### config.mk
export PLATFORM = asap7
export DESIGN_NAME = stage_sequencer_flat
export DESIGN_NICKNAME = d
export VERILOG_FILES = /design/src/rtl/stage_sequencer_pkg.sv /design/src/rtl/stage_sequencer_if.sv /design/src/rtl/stage_sequencer.sv /design/src/flat_wrapper.sv
export SDC_FILE = /design/constraint.sdc
export NUM_CORES = 1
export LEC_CHECK = 0
export ABC_AREA = 0
export BUFFER_PORTS_ARGS = -buffer_cell BUFx2_ASAP7_75t_R
export CAP_MARGIN = 10
export CORE_ASPECT_RATIO = 0.75
export CORE_MARGIN = 1
export CORE_UTILIZATION = 45
export CORNER = BC
export CTS_CLUSTER_SIZE = 16
export DETAILED_ROUTE_END_ITERATION = 8
export GPL_ROUTABILITY_DRIVEN = 0
export MAX_ROUTING_LAYER = M5
export PLACE_DENSITY = 0.78
export SLEW_MARGIN = 40
export SYNTH_ARGS = -nofsm -noshare
export SYNTH_HDL_FRONTEND = slang
export SYNTH_SLANG_ARGS = --single-unit
### constraint.sdc
# times in ps, capacitances in fF
create_clock -name clk -period 260 [get_ports clk]
set_input_delay 26 -clock clk [delete_from_list [all_inputs] [get_ports clk]]
set_output_delay 26 -clock clk [all_outputs]
set_load 1 [all_outputs]
### src/rtl/stage_sequencer_pkg.sv
// rtl/stage_sequencer_pkg.sv - shared stage encodings, instruction field positions and helpers
package stage_sequencer_pkg;

  typedef enum logic [2:0] {
    ST_S0   = 3'd0,
    ST_S1   = 3'd1,
    ST_S2   = 3'd2,
    ST_S3   = 3'd3,
    ST_HALT = 3'd4
  } stage_e;

  // Field positions within the 32-bit instruction word.
  localparam int ALU_OP_LSB     = 24;
  localparam int OP_V1_CONST_BIT = 26;
  localparam int OP_HALT_BIT    = 27;
  localparam int OP_JNZ_BIT     = 28;
  localparam int OP_TO_RAM_BIT  = 29;
  localparam int V0_LSB         = 16;
  localparam int V1_LSB         = 8;
  localparam int V2_LSB         = 0;

  localparam logic [15:0] PC_STEP_DEFAULT = 16'd4;

  function automatic logic [15:0] zext8(input logic [7:0] b);
    return {8'h00, b};
  endfunction

  function automatic logic [3:0] stage_onehot(input stage_e s);
    case (s)
      ST_S0:   return 4'b0001;
      ST_S1:   return 4'b0010;
      ST_S2:   return 4'b0100;
      ST_S3:   return 4'b1000;
      default: return 4'b0000;
    endcase
  endfunction

endpackage

### src/rtl/stage_sequencer_if.sv
// rtl/stage_sequencer_if.sv - memory/ALU handshake bundle between sequencer and address mux
interface stage_sequencer_if;
  logic        mem_ready;
  logic [31:0] mem_rdata;
  logic [31:0] alu_result;
  logic        execute_from_brom;
  logic [3:0]  is_stage;
  logic [3:0]  is_write;
  logic        mem_valid;
  logic [15:0] address0;
  logic [15:0] address1;
  logic [15:0] address2;
  logic [15:0] address3;
  logic [1:0]  alu_op;
  logic [31:0] v1_value;
  logic [31:0] v2_value;
  logic [31:0] mem_wdata;
  logic        halted;

  modport master (
    input  mem_ready, mem_rdata, alu_result,
    output execute_from_brom, is_stage, is_write, mem_valid,
           address0, address1, address2, address3,
           alu_op, v1_value, v2_value, mem_wdata, halted
  );

  modport slave (
    output mem_ready, mem_rdata, alu_result,
    input  execute_from_brom, is_stage, is_write, mem_valid,
           address0, address1, address2, address3,
           alu_op, v1_value, v2_value, mem_wdata, halted
  );
endinterface

### src/rtl/stage_sequencer.sv
// rtl/stage_sequencer.sv - four-stage fetch/operand/write-back sequencer with PC and BROM/RAM select
module stage_sequencer
  import stage_sequencer_pkg::*;
#(
  parameter logic [15:0] PC_STEP   = PC_STEP_DEFAULT,
  parameter bit          BOOT_BROM = 1'b1
) (
  input logic               clk,
  input logic               reset,
  stage_sequencer_if.master bus
);

  stage_e      state_q, state_d;
  logic [15:0] pc_q, pc_d, pc_inc;
  logic [31:0] instr_q, instr_d;
  logic [31:0] v1_q, v1_d;
  logic [31:0] v2_q, v2_d;
  logic        brom_q, brom_d;
  logic        mem_valid;
  logic [3:0]  is_write;
  logic        unused_op_bits;

  assign pc_inc = pc_q + PC_STEP;

  always_comb begin
    state_d   = state_q;
    pc_d      = pc_q;
    instr_d   = instr_q;
    v1_d      = v1_q;
    v2_d      = v2_q;
    brom_d    = brom_q;
    mem_valid = 1'b0;
    is_write  = 4'b0000;
    case (state_q)
      ST_S0: begin
        mem_valid = 1'b1;
        if (bus.mem_ready) begin
          instr_d = bus.mem_rdata;
          state_d = bus.mem_rdata[OP_HALT_BIT] ? ST_HALT : ST_S1;
        end
      end
      ST_S1: begin
        if (instr_q[OP_V1_CONST_BIT]) begin
          v1_d    = {24'h0, instr_q[V1_LSB +: 8]};
          state_d = ST_S2;
        end else begin
          mem_valid = 1'b1;
          if (bus.mem_ready) begin
            v1_d    = bus.mem_rdata;
            state_d = ST_S2;
          end
        end
      end
      ST_S2: begin
        mem_valid = 1'b1;
        if (bus.mem_ready) begin
          v2_d    = bus.mem_rdata;
          state_d = ST_S3;
        end
      end
      ST_S3: begin
        // TO_RAM outranks JNZ, which outranks the normal write-back
        if (instr_q[OP_TO_RAM_BIT]) begin
          brom_d  = 1'b0;
          pc_d    = 16'h0000;
          state_d = ST_S0;
        end else if (instr_q[OP_JNZ_BIT]) begin
          pc_d    = (v1_q != 32'h0) ? zext8(instr_q[V0_LSB +: 8]) : pc_inc;
          state_d = ST_S0;
        end else begin
          mem_valid = 1'b1;
          is_write  = reset ? 4'b0000 : 4'b1000;
          if (bus.mem_ready) begin
            pc_d    = pc_inc;
            state_d = ST_S0;
          end
        end
      end
      ST_HALT: state_d = ST_HALT;
      default: state_d = ST_S0;
    endcase
  end

  always_ff @(posedge clk) begin
    if (reset) begin
      state_q <= ST_S0;
      pc_q    <= 16'h0000;
      instr_q <= 32'h0;
      v1_q    <= 32'h0;
      v2_q    <= 32'h0;
      brom_q  <= BOOT_BROM;
    end else begin
      state_q <= state_d;
      pc_q    <= pc_d;
      instr_q <= instr_d;
      v1_q    <= v1_d;
      v2_q    <= v2_d;
      brom_q  <= brom_d;
    end
  end

  assign bus.execute_from_brom = brom_q;
  assign bus.is_stage          = stage_onehot(state_q);
  assign bus.is_write          = is_write;
  assign bus.mem_valid         = mem_valid;
  assign bus.address0          = pc_q;
  assign bus.address1          = zext8(instr_q[V0_LSB +: 8]);
  assign bus.address2          = zext8(instr_q[V1_LSB +: 8]);
  assign bus.address3          = zext8(instr_q[V2_LSB +: 8]);
  assign bus.alu_op            = instr_q[ALU_OP_LSB +: 2];
  assign bus.v1_value          = v1_q;
  assign bus.v2_value          = v2_q;
  assign bus.mem_wdata         = is_write[3] ? bus.alu_result : 32'h0;
  assign bus.halted            = (state_q == ST_HALT);

  assign unused_op_bits = ^instr_q[31:30];

endmodule

### src/flat_wrapper.sv
// flat-port wrapper written by rule: the top's interface ports become plain ports
module stage_sequencer_flat import stage_sequencer_pkg::*;
#(
  parameter logic [15:0] PC_STEP   = PC_STEP_DEFAULT,
  parameter bit          BOOT_BROM = 1'b1
)
  (clk, reset, bus_mem_ready, bus_mem_rdata, bus_alu_result, bus_execute_from_brom, bus_is_stage, bus_is_write, bus_mem_valid, bus_address0, bus_address1, bus_address2, bus_address3, bus_alu_op, bus_v1_value, bus_v2_value, bus_mem_wdata, bus_halted);
  stage_sequencer_if bus_i ();
  input logic clk;
  input logic reset;
  input wire logic [$bits(bus_i.mem_ready)-1:0] bus_mem_ready;
  input wire logic [$bits(bus_i.mem_rdata)-1:0] bus_mem_rdata;
  input wire logic [$bits(bus_i.alu_result)-1:0] bus_alu_result;
  output wire logic [$bits(bus_i.execute_from_brom)-1:0] bus_execute_from_brom;
  output wire logic [$bits(bus_i.is_stage)-1:0] bus_is_stage;
  output wire logic [$bits(bus_i.is_write)-1:0] bus_is_write;
  output wire logic [$bits(bus_i.mem_valid)-1:0] bus_mem_valid;
  output wire logic [$bits(bus_i.address0)-1:0] bus_address0;
  output wire logic [$bits(bus_i.address1)-1:0] bus_address1;
  output wire logic [$bits(bus_i.address2)-1:0] bus_address2;
  output wire logic [$bits(bus_i.address3)-1:0] bus_address3;
  output wire logic [$bits(bus_i.alu_op)-1:0] bus_alu_op;
  output wire logic [$bits(bus_i.v1_value)-1:0] bus_v1_value;
  output wire logic [$bits(bus_i.v2_value)-1:0] bus_v2_value;
  output wire logic [$bits(bus_i.mem_wdata)-1:0] bus_mem_wdata;
  output wire logic [$bits(bus_i.halted)-1:0] bus_halted;
  assign bus_i.mem_ready = bus_mem_ready;
  assign bus_i.mem_rdata = bus_mem_rdata;
  assign bus_i.alu_result = bus_alu_result;
  assign bus_execute_from_brom = bus_i.execute_from_brom;
  assign bus_is_stage = bus_i.is_stage;
  assign bus_is_write = bus_i.is_write;
  assign bus_mem_valid = bus_i.mem_valid;
  assign bus_address0 = bus_i.address0;
  assign bus_address1 = bus_i.address1;
  assign bus_address2 = bus_i.address2;
  assign bus_address3 = bus_i.address3;
  assign bus_alu_op = bus_i.alu_op;
  assign bus_v1_value = bus_i.v1_value;
  assign bus_v2_value = bus_i.v2_value;
  assign bus_mem_wdata = bus_i.mem_wdata;
  assign bus_halted = bus_i.halted;
  stage_sequencer #(.PC_STEP(PC_STEP), .BOOT_BROM(BOOT_BROM)) u_core (.clk(clk), .reset(reset), .bus(bus_i));
endmodule
==> summary.txt, run 1 <==
Die
  • Die Y: roughly 14 µm
  • Die area: 241 µm²
  • Num ports: 240
  • Core area: 181 µm²
  • Chip width: 17.6 µm
  • Starting Density: 45.5%
  • FP Rows: 43

Cells and area
  • N_diodes: 0
  • Area Growth Syn to Fin: 31.4%
  • Nets@finish: ~1000
  • Seq. cell area: 33.0 µm²
  • Design area: 108 µm²
  • Share of post-route cells with drive strength above 1: 51.7%
  • Multi-input logic area: ~36 µm²
  • Fillers: 930
  • Fin util: 59.8%

CTS
  • Clock Latency Late Sink: 64 ps
  • Num CTS Buffers: 17
  • Clock Sinks: roughly 110
  • H-Tree Depth: 4
  • Clock tree buffer depth: 2
  • CTS tree: done
  • Root Buffer: BUFx4
  • Clk pin slew, worst setup/hold paths: 13 ps

Power and ir drop
  • Pwr dens: 20700 nW/µm²
  • Leakage: between 70 and 80 nW
  • Peak VDD IR: between 9000 and 10000 µV
  • Final Power: 2.23 mW

STA
  • RSZ-0062 raised after global routing: yes
  • Worst hold slack: ~3.2 ps
  • Worst-margin pin slew: 170 ps
  • Rel. slew slack: between 40% and 50%
  • Slew Viols, Final: 0
  • FMAX: a little under 4 GHz
  • Max Clock Skew: 5.03 ps
  • Min Tclk post-route: 253 ps
  • Final WS setup: 6.55 ps
  • Final Setup Violations: 0
  • Final Hold Fails: 0
  • Tcrit/Tclk final: between 90% and 100%

Worst setup path
  • RR Endpoint: u_core.bus.address0[0]$_SDFFE_PP0P_
  • Worst Setup End Kind: primary output
  • Worst path required time: 234 ps
  • Critical Path AT: 227 ps
  • Worst reg2reg setup slack: just under 30 ps
  • R2R depth: 5
  • Crit start category: flop
  • WS Path Type: flop to primary output
  • Max FO, Critical Path: 17
  • Worst R2R Start: u_core.bus.v1_value[7]$_SDFFE_PP0P_

Global routing
  • GRT Util Overall: 13.7%
  • First-pass GRT wire length: 3.24 mm
  • Grt total ovfl: 0
  • Largest net degree at the start of global routing: 75
  • Vias in the first global route: 6163

Place
  • Post-DP HPWL: roughly 1.5 mm
  • Post-DP Area: 95.2 µm²
  • Pre-CTS setup slack: ~28 ps
  • Port Buffers: ~210

Yosys
  • Flops & latches, synth: 113
  • Netlist Area Pre-Place: around 82 µm²
  • Top-count cell post-synth: INVx1
  • Area contributors post-synth: DFFHQNx1, OA211x2, BUFx2
  • Yosys warns: 1
  • Top cells by count, synth: INVx1, DFFHQNx1, BUFx2
  • Distinct cells, synth: 36
  • Seq/Total Area, Yosys: 40.1%
  • Cell count after synthesis: 673
  • Ys flop type: DFFHQNx1
  • Asr flop ratio synth: 0%
  • Share of the synthesized area in the top cell type: between 40 and 50%
  • Post-synth top area cell: DFFHQNx1
  • Syn Area/Cell: ~0.12 µm²

Detailed routing
  • Drt via density: 6.65
  • M3 wire len: between 800 and 900 µm
  • Remaining antenna violation count after routing: 0
  • Initial DRC Count: 130
  • DR vias: a little under 7000
  • WL/cell: 2.08 µm
  • Drt pass-1 iters: 4
  • DRC Markers: 0
  • M2 wire length: between 800 and 900 µm
  • Drt total wl: 2.13 mm
  • WL M4: 342 µm

Min path
  • Hold Path Stages: 5
  • Worst hold start: bus_mem_rdata[19]
  • Hold Crit Class: primary input to flop
  • Hold worst-path end: u_core.bus.v1_value[19]$_SDFFE_PP0P_

Flow run
  • Max-cap check violation count: 0

Run status
  • Outcome: complete, no violations
## placed cells by master (no fill, tap or decap), types with 2 or more instances in the layout
master / count
AND2x2: 39
AND3x1: 8
AND3x2: 2
AND4x1: 6
AND4x2: 2
AND5x1: 5
AO21x1: 34
AO32x2: 2
AOI211x1: 8
AOI22x1: 24
BUFx10: 16
BUFx2: 283
BUFx24: 4
BUFx3: 14
BUFx6f: 8
CKINVDCx5p33: 2
DFFHQNx1: 112
INVx1: 114
INVx2: 2
INVx5: 5
NAND2x1: 49
NOR2x1: 31
NOR3x1: 2
OA211x2: 78
OA21x2: 9
OAI21x1: 3
OAI22x1: 5
OR2x2: 3
OR3x1: 8
OR4x1: 8
OR5x1: 4
TIELOx1: 27
XNOR2x2: 5
## worst max-delay path: stages, from the launching register on
cell      delay [ps]
DFFHQNx2          46
OR3x1             28
INVx2              8
AND4x2            31
BUFx6f            18
AND2x2            17
BUFx2             13
## per-stage QoR
stage	instances	setup TNS (ps)
floorplan	699	0
global placement	911	0
detailed placement	911	0
CTS	1015	0
global route	1020	-11.1
finish	1020	0
## kinds of logic (layout without fill, tap and decap cells)
logic type             count (synthesis)  count (layout)  share of synthesized area (%)
AO/OA/AOI/OAI                        167             167                           24.2
other                                  1              27                         0.0533
AND/OR/NAND/NOR                      170             170                           19.1
XOR/XNOR                               5               5                          0.977
flip-flops                           113             113                           40.1
buffers and inverters                217             452                           15.5
## metal layers
layer	track usage [%]	up-vias	part of all wire (%)
M2	25.8	3489	39
M5	2.86	0	3.2
M6	-	0	0
M7	-	-	0
M3	17.5	532	41
M1	-	2653	-
M4	6.15	111	16
## what timing repair did
action,in CTS,in global routing
pin swaps,1,1
setup buffers,3,3
gates resized for setup,7,1
hold buffers,68,2
gates cloned,1,0
setup endpoints to repair,33,32
hold endpoints to repair,94,3
## sequential cells by signal, indices dropped and copies added (netlist names)
| name | flops |
|---|---|
| u_core.bus.v2_value | 32 |
| u_core.bus.execute_from_brom | 1 |
| u_core.state_q | 3 |
| u_core.bus.v1_value | 32 |
| u_core.instr_q | 29 |
| u_core.bus.address0 | 16 |
## worst max-delay path by stage
stage / startpoint / end / slack, ps
4_1_cts: u_core.state_q[0]$_SDFFE_PP0P_ / bus_mem_wdata[5] / 1
5_1_grt: u_core.state_q[0]$_SDFFE_PP0P_ / bus_mem_wdata[16] / -1
3_5_place_dp: u_core.bus.v1_value[7]$_SDFFE_PP0P_ / u_core.bus.address0[1]$_SDFFE_PP0P_ / 28
6_report: u_core.state_q[0]$_SDFFE_PP0P_ / bus_mem_wdata[12] / 7
3_3_place_gp: u_core.bus.v1_value[7]$_SDFFE_PP0P_ / u_core.bus.address0[0]$_SDFFE_PP0P_ / 31
2_1_floorplan: u_core.state_q[2]$_SDFFE_PP0P_ / bus_mem_wdata[10] / 56
## where the power goes
group | internal, mW | total, mW | switching (mW)
combinational | 0.233 | 0.481 | 0.248
clock | 0.632 | 0.965 | 0.333
sequential | 0.749 | 0.785 | 0.0361
total | 1.61 | 2.23 | 0.617
## final cells by class
class                      count  area share [%]
clock buffer                  24            5.13
clock inverter                 8            1.18
inverter                     116            4.73
multi-input combinational    342            33.7
sequential                   113            30.5
tap                           86            2.32
tie                           27            1.09
timing repair buffer         304            21.3
Note: power is estimated with default switching activity, not from simulation.
==> run 2: changes to the inputs <==
==> constraint.sdc (replaced) <==
# times in ps, capacitances in fF
create_clock -name clk -period 270 [get_ports clk]
set_input_delay 27 -clock clk [delete_from_list [all_inputs] [get_ports clk]]
set_output_delay 27 -clock clk [all_outputs]
set_load 1 [all_outputs]
==> run 2 against run 1 <==
Effect of this change: critical path type unchanged; register-to-register slack improved by 9 ps; total power fell by 6.3%; die area did not move; sequential power fell by 3.7%; largest power group unchanged.
==> summary.txt, run 2 (synthesis gave the netlist of run 1 again) <==
Flow run
  • Max-cap check violation count: 0

Cells and area
  • Fin util: 59.0%
  • N_diodes: 0
  • Area Growth Syn to Fin: 29.8%
  • Commonest non-fill, non-tap cell in the layout: BUFx2
  • Commonest non-fill, non-tap cells in the layout: BUFx2, INVx1, DFFHQNx1
  • Post-Layout Cell Count: 1017
  • Share of post-route cells with drive strength above 1: about half
  • Design area: 107 µm²
  • Nets@finish: 985

Die
  • Core area: 181 µm²
  • Chip width: 17.6 µm
  • FP Rows: 43
  • Die area: 241 µm²
  • Die Y: 13.7 µm
  • Starting Density: 45.5%
  • Num ports: 240

CTS
  • Clock Sinks: roughly 110
  • Num CTS Buffers: 17
  • Clock Latency Late Sink: 62 ps
  • H-Tree Depth: 4
  • Clk pin slew, worst setup/hold paths: approximately 12 ps
  • CTS tree: done
  • Clock tree buffer depth: 2
  • Root Buffer: BUFx4

STA
  • Setup TNS: 0 ps
  • Worst hold slack: 1.68 ps
  • FMAX: about 3.8 GHz
  • Tcrit/Tclk final: 97.1%
  • Final Hold Fails: 0
  • RSZ-0062 raised after global routing: no
  • Min Tclk post-route: 262 ps
  • Final Setup Violations: 0
  • Slew Viols, Final: 0
  • Final WS setup: between 7 and 8 ps
  • Worst-margin pin slew: 157 ps
  • Rel. slew slack: 50.8%
  • Max Clock Skew: 3.90 ps

Worst setup path
  • Critical Path AT: 235 ps
  • R2R depth: 5
  • Crit start category: flop
  • Worst path required time: approximately 240 ps
  • Max stage delay on crit path: 50 ps
  • Worst reg2reg setup slack: 39 ps
  • WS Path Type: flop to primary output
  • Worst R2R Start: u_core.bus.v1_value[7]$_SDFFE_PP0P_
  • Slowest stage cell, crit path: DFFHQNx1
  • Max FO, Critical Path: 17
  • Crit path max-delay family: simple AND/OR/NAND/NOR gates
  • Crit-path cells: OR3x1 -> INVx2 -> AND4x2 -> BUFx6f -> AND2x2 -> BUFx2
  • RR Endpoint: u_core.bus.address0[13]$_SDFFE_PP0P_
  • Worst Setup End Kind: primary output
  • Worst Path Buf+Inv: 3

Detailed routing
  • DR top layer: M5
  • Remaining antenna violation count after routing: 0
  • Initial DRC Count: roughly 150
  • WL/cell: 2.11 µm
  • Drt via density: 6.63
  • M3 wire len: 882 µm
  • M2 wire length: 813 µm
  • WL M4: between 300 and 400 µm
  • Drt total wl: 2.14 mm
  • DR vias: 6747
  • DRC Markers: 0
  • Drt pass-1 iters: 4

Run status
  • Outcome: complete, no violations

Global routing
  • Vias in the first global route: 6184
  • GRT Util Overall: a little over an eighth
  • First-pass GRT wire length: around 3.2 mm
  • Grt total ovfl: 0
  • Largest net degree at the start of global routing: 75

Power and ir drop
  • Leakage: 69.7 nW
  • Peak VDD IR: 6870 µV
  • Final Power: 2.09 mW
  • Pwr dens: 19600 nW/µm²

Place
  • Port Buffers: 212
  • Post-DP Area: 94.8 µm²
  • Post-DP HPWL: 1.51 mm
  • Pre-CTS setup slack: about 39 ps
  • Placed Instances: a little over 900

Min path
  • Worst hold start: bus_mem_rdata[4]
  • Hold Path Stages: 3
  • Hold worst-path end: u_core.instr_q[4]$_SDFFE_PP0P_
  • Hold Crit Class: primary input to flop
[run 2: changes by cell type in the layout (fill, tap and decap cells not counted), moves of 2 or more]
cell,delta
INVx5,-3
INVx3,+3
BUFx12,+3
BUFx24,-2
CKINVDCx5p33,-2
BUFx6f,-4
[run 2: cell type report]
cell class                      count  area, µm²
Clock buffer                       25       5.37
Clock inverter                      7      0.656
Fill cell                         921       73.9
Inverter                          116       5.10
Multi-Input combinational cell    342       36.4
Sequential cell                   113       33.0
Tap cell                           86       2.51
Tie cell                           27       1.18
Timing Repair Buffer              301       22.4
[run 2: report_power, final]
| group | total, mW | internal (mW) | switching (mW) | leakage [nW] |
|---|---|---|---|---|
| combinational | 0.457 | 0.219 | 0.237 | 45.6 |
| clock | 0.877 | 0.578 | 0.299 | 5.67 |
| sequential | 0.756 | 0.722 | 0.0344 | 18.5 |
| total | 2.09 | 1.52 | 0.571 | 69.7 |
[run 2: repair_timing]
item / 4_1_cts / 5_1_grt
gates resized for setup: 8 / 0
hold endpoints to repair: 91 / 6
endpoints found under the setup margin: 33 / 19
cloned: 1 / 0
setup buffers: 3 / 1
hold buffers: 67 / 4
[run 2: worst max-delay path by stage]
stage               cells past startpoint  slack [ps]                                start                             endpoint
global route                            6         0.9       u_core.state_q[0]$_SDFFE_PP0P_                    bus_mem_wdata[24]
finish                                  6           8       u_core.state_q[0]$_SDFFE_PP0P_                     bus_mem_wdata[3]
floorplan                               6          65       u_core.state_q[2]$_SDFFE_PP0P_                    bus_mem_wdata[10]
CTS                                     7           6       u_core.state_q[2]$_SDFFE_PP0P_                    bus_mem_wdata[24]
global placement                        5          41  u_core.bus.v1_value[7]$_SDFFE_PP0P_  u_core.bus.address0[1]$_SDFFE_PP0P_
detailed placement                      5          39  u_core.bus.v1_value[7]$_SDFFE_PP0P_  u_core.bus.address0[0]$_SDFFE_PP0P_
[run 2: metal layers]
| metal | vias to the layer above | GRT usage [%] |
|---|---|---|
| M7 | - | - |
| M6 | 0 | - |
| M5 | 0 | 3.23 |
| M4 | 116 | 6.39 |
| M3 | 555 | 17.8 |
| M2 | 3429 | 25.2 |
| M1 | 2647 | - |
[run 2: worst reg2reg max path, stage by stage, from the launching register on]
cell,delay [ps]
DFFHQNx1,43
AND4x1,24
AND5x1,31
AND4x2,50
OA211x2,46
AND3x2,25
==> run 3: changes to the inputs <==
--- a/config.mk
+++ b/config.mk
@@ -15,8 +15,9 @@
 export CTS_CLUSTER_SIZE = 16
 export DETAILED_ROUTE_END_ITERATION = 8
 export GPL_ROUTABILITY_DRIVEN = 0
+export GPL_TIMING_DRIVEN = 0
 export MAX_ROUTING_LAYER = M5
-export PLACE_DENSITY = 0.78
+export PLACE_DENSITY = 0.74
 export SLEW_MARGIN = 40
 export SYNTH_ARGS = -nofsm -noshare
 export SYNTH_HDL_FRONTEND = slang
==> run 3 against run 2 <==
Effect of this change: sequential cell count stayed put; register-to-register slack better by 16 ps; wire length is 4.1% higher; combinational power is 15% higher; critical path depth is 1 higher; global-route usage is 0.68 points higher; clock power is 11% lower; core utilization is 3.6 points higher; total power is 1.4% lower; first-iteration DRC count is 18% lower; critical path type unchanged; highest routed layer unchanged.
==> summary.txt, run 3 (synthesis gave the netlist of run 1 again) <==
STA
  • Rel. slew slack: between 80% and 90%
  • Final Hold Fails: 0
  • Min Tclk post-route: 262 ps
  • Slew Viols, Final: 0
  • Max Clock Skew: 2.92 ps
  • RSZ-0062 raised after global routing: yes
  • Worst-margin pin slew: 49.4 ps
  • Tcrit/Tclk final: between 90 and 100%
  • Final Setup Violations: 0
  • Final WS setup: just under 8 ps
  • FMAX: approximately 3.8 GHz

Flow run
  • Max-cap check violation count: 0

Detailed routing
  • Drt total wl: 2.23 mm
  • DR top layer: M5
  • DR vias: 7180
  • WL M4: around 340 µm
  • Initial DRC Count: around 130
  • M2 wire length: 862 µm
  • Remaining antenna violation count after routing: 0
  • DRC Markers: 0
  • WL/cell: 2.00 µm
  • Drt via density: 6.45
  • Drt pass-1 iters: 4
  • M3 wire len: 942 µm

Global routing
  • First-pass GRT wire length: 3.40 mm
  • Grt total ovfl: 0
  • Vias in the first global route: 6586
  • GRT Util Overall: 14.4%
  • Largest net degree at the start of global routing: 17

Worst setup path
  • Max FO, Critical Path: 10
  • Critical Path AT: 235 ps
  • Worst Setup End Kind: primary output
  • Crit start category: flop
  • Worst path required time: 243 ps
  • R2R depth: 6
  • WS Path Type: flop to primary output

Power and ir drop
  • Pwr dens: 18200 nW/µm²
  • P_sw: 0.552 mW
  • Internal: about 1.5 mW
  • Clock group share of total power: between 30 and 40%
  • Leakage: about 75 nW
  • Peak VDD IR: 6910 µV
  • Sequential share of power: 36.6%
  • Combinational power share: between 20% and 30%
  • Switching share of power: 26.8%

CTS
  • Clk pin slew, worst setup/hold paths: 10 ps
  • CTS tree: done
  • Num CTS Buffers: 17
  • Clock Latency Late Sink: 60 ps
  • Root Buffer: BUFx4
  • H-Tree Depth: 4
  • Clock Sinks: 113
  • Clock tree buffer depth: 2

Cells and area
  • Nets@finish: 1085
  • Share of post-route cells with drive strength above 1: 56.0%
  • N_diodes: 0
  • Area Growth Syn to Fin: 37.8%
  • Commonest non-fill, non-tap cell in the layout: BUFx2
  • Commonest non-fill, non-tap cells in the layout: BUFx2, INVx1, DFFHQNx1
  • Post-Layout Cell Count: 1113
  • Fillers: 974

Die
  • Core area: 181 µm²
  • Num ports: 240
  • Chip width: 17.6 µm
  • Die area: 241 µm²
  • Starting Density: 45.5%
  • Die Y: 13.7 µm
  • FP Rows: between 40 and 50

Min path
  • Hold Path Stages: 3
  • Hold Crit Class: primary input to flop

Place
  • Port Buffers: 211
  • Placed Instances: 996
  • Pre-CTS setup slack: approximately 38 ps
  • Post-DP HPWL: 1.69 mm

Run status
  • Outcome: complete, no violations
-- run 3: cell count changes in the layout (fill, tap and decap cells not counted), sizes merged --
cell	delta
BUF	+101
INV	-5
-- run 3: cell type report --
cell class	count	area [µm²]	share of cell area, %
tie	27	1.18	1.04
timing repair buffer	300	22.0	19.4
clock inverter	2	0.146	0.129
sequential	113	33.0	29.1
buffer	101	7.80	6.90
clock buffer	26	5.09	4.50
tap	86	2.51	2.22
inverter	116	5.10	4.51
multi-input combinational	342	36.4	32.2
-- run 3: stage by stage --
stage	TNS (ps)	total power [mW]	utilization [%]	hold WS (ps)	instance area (µm²)
global route	-2.70	2.11	62.7	0.275	113
finish	0	2.06	62.7	2.12	113
global placement	0	1.26	56.0	42.7	101
CTS	0	2.06	61.9	0.0384	112
floorplan	0	1.12	-	28.5	83.3
detailed placement	0	1.26	56.0	43.0	101
-- run 3: routing by layer --
layer,vias up,track usage (%)
M1,2843,-
M2,3697,26.4
M3,525,19.5
M4,115,5.13
M5,0,3.80
M6,0,-
M7,-,-
-- run 3: repair_timing --
item,CTS,global route
hold buffers,71,12
endpoints found under the setup margin,30,29
gates resized for setup,3,5
hold endpoints to repair,92,22
setup buffers,2,4
pin swaps,0,1
-- run 3: power groups by stage --
stage	Sequential [mW]	Clock, mW	Combinational [mW]
after floorplan	0.768	0	0.356
after global placement	0.773	0	0.487
after detailed placement	0.772	0	0.488
after CTS	0.755	0.786	0.515
after global routing	0.756	0.808	0.549
final	0.754	0.782	0.525
-- run 3: final timing paths --
path	slack, ps	endpoint	from
hold reg to reg	43	u_core.bus.v1_value[3]$_SDFFE_PP0P_	u_core.bus.v1_value[3]$_SDFFE_PP0P_
setup reg to reg	54	u_core.bus.address0[0]$_SDFFE_PP0P_	u_core.bus.v1_value[7]$_SDFFE_PP0P_
hold / removal	2	u_core.bus.v2_value[19]$_SDFFE_PP0P_	bus_mem_rdata[19]
setup / recovery	8	bus_mem_wdata[27]	u_core.state_q[2]$_SDFFE_PP0P_
-- run 3: worst max-delay path, stage by stage, from the launching register on --
cell and delay, ps:
DFFHQNx1 41, INVx2 10, OR3x1 28, INVx2 8, AND4x2 35, BUFx4f 21
AND2x2 16, BUFx2 13
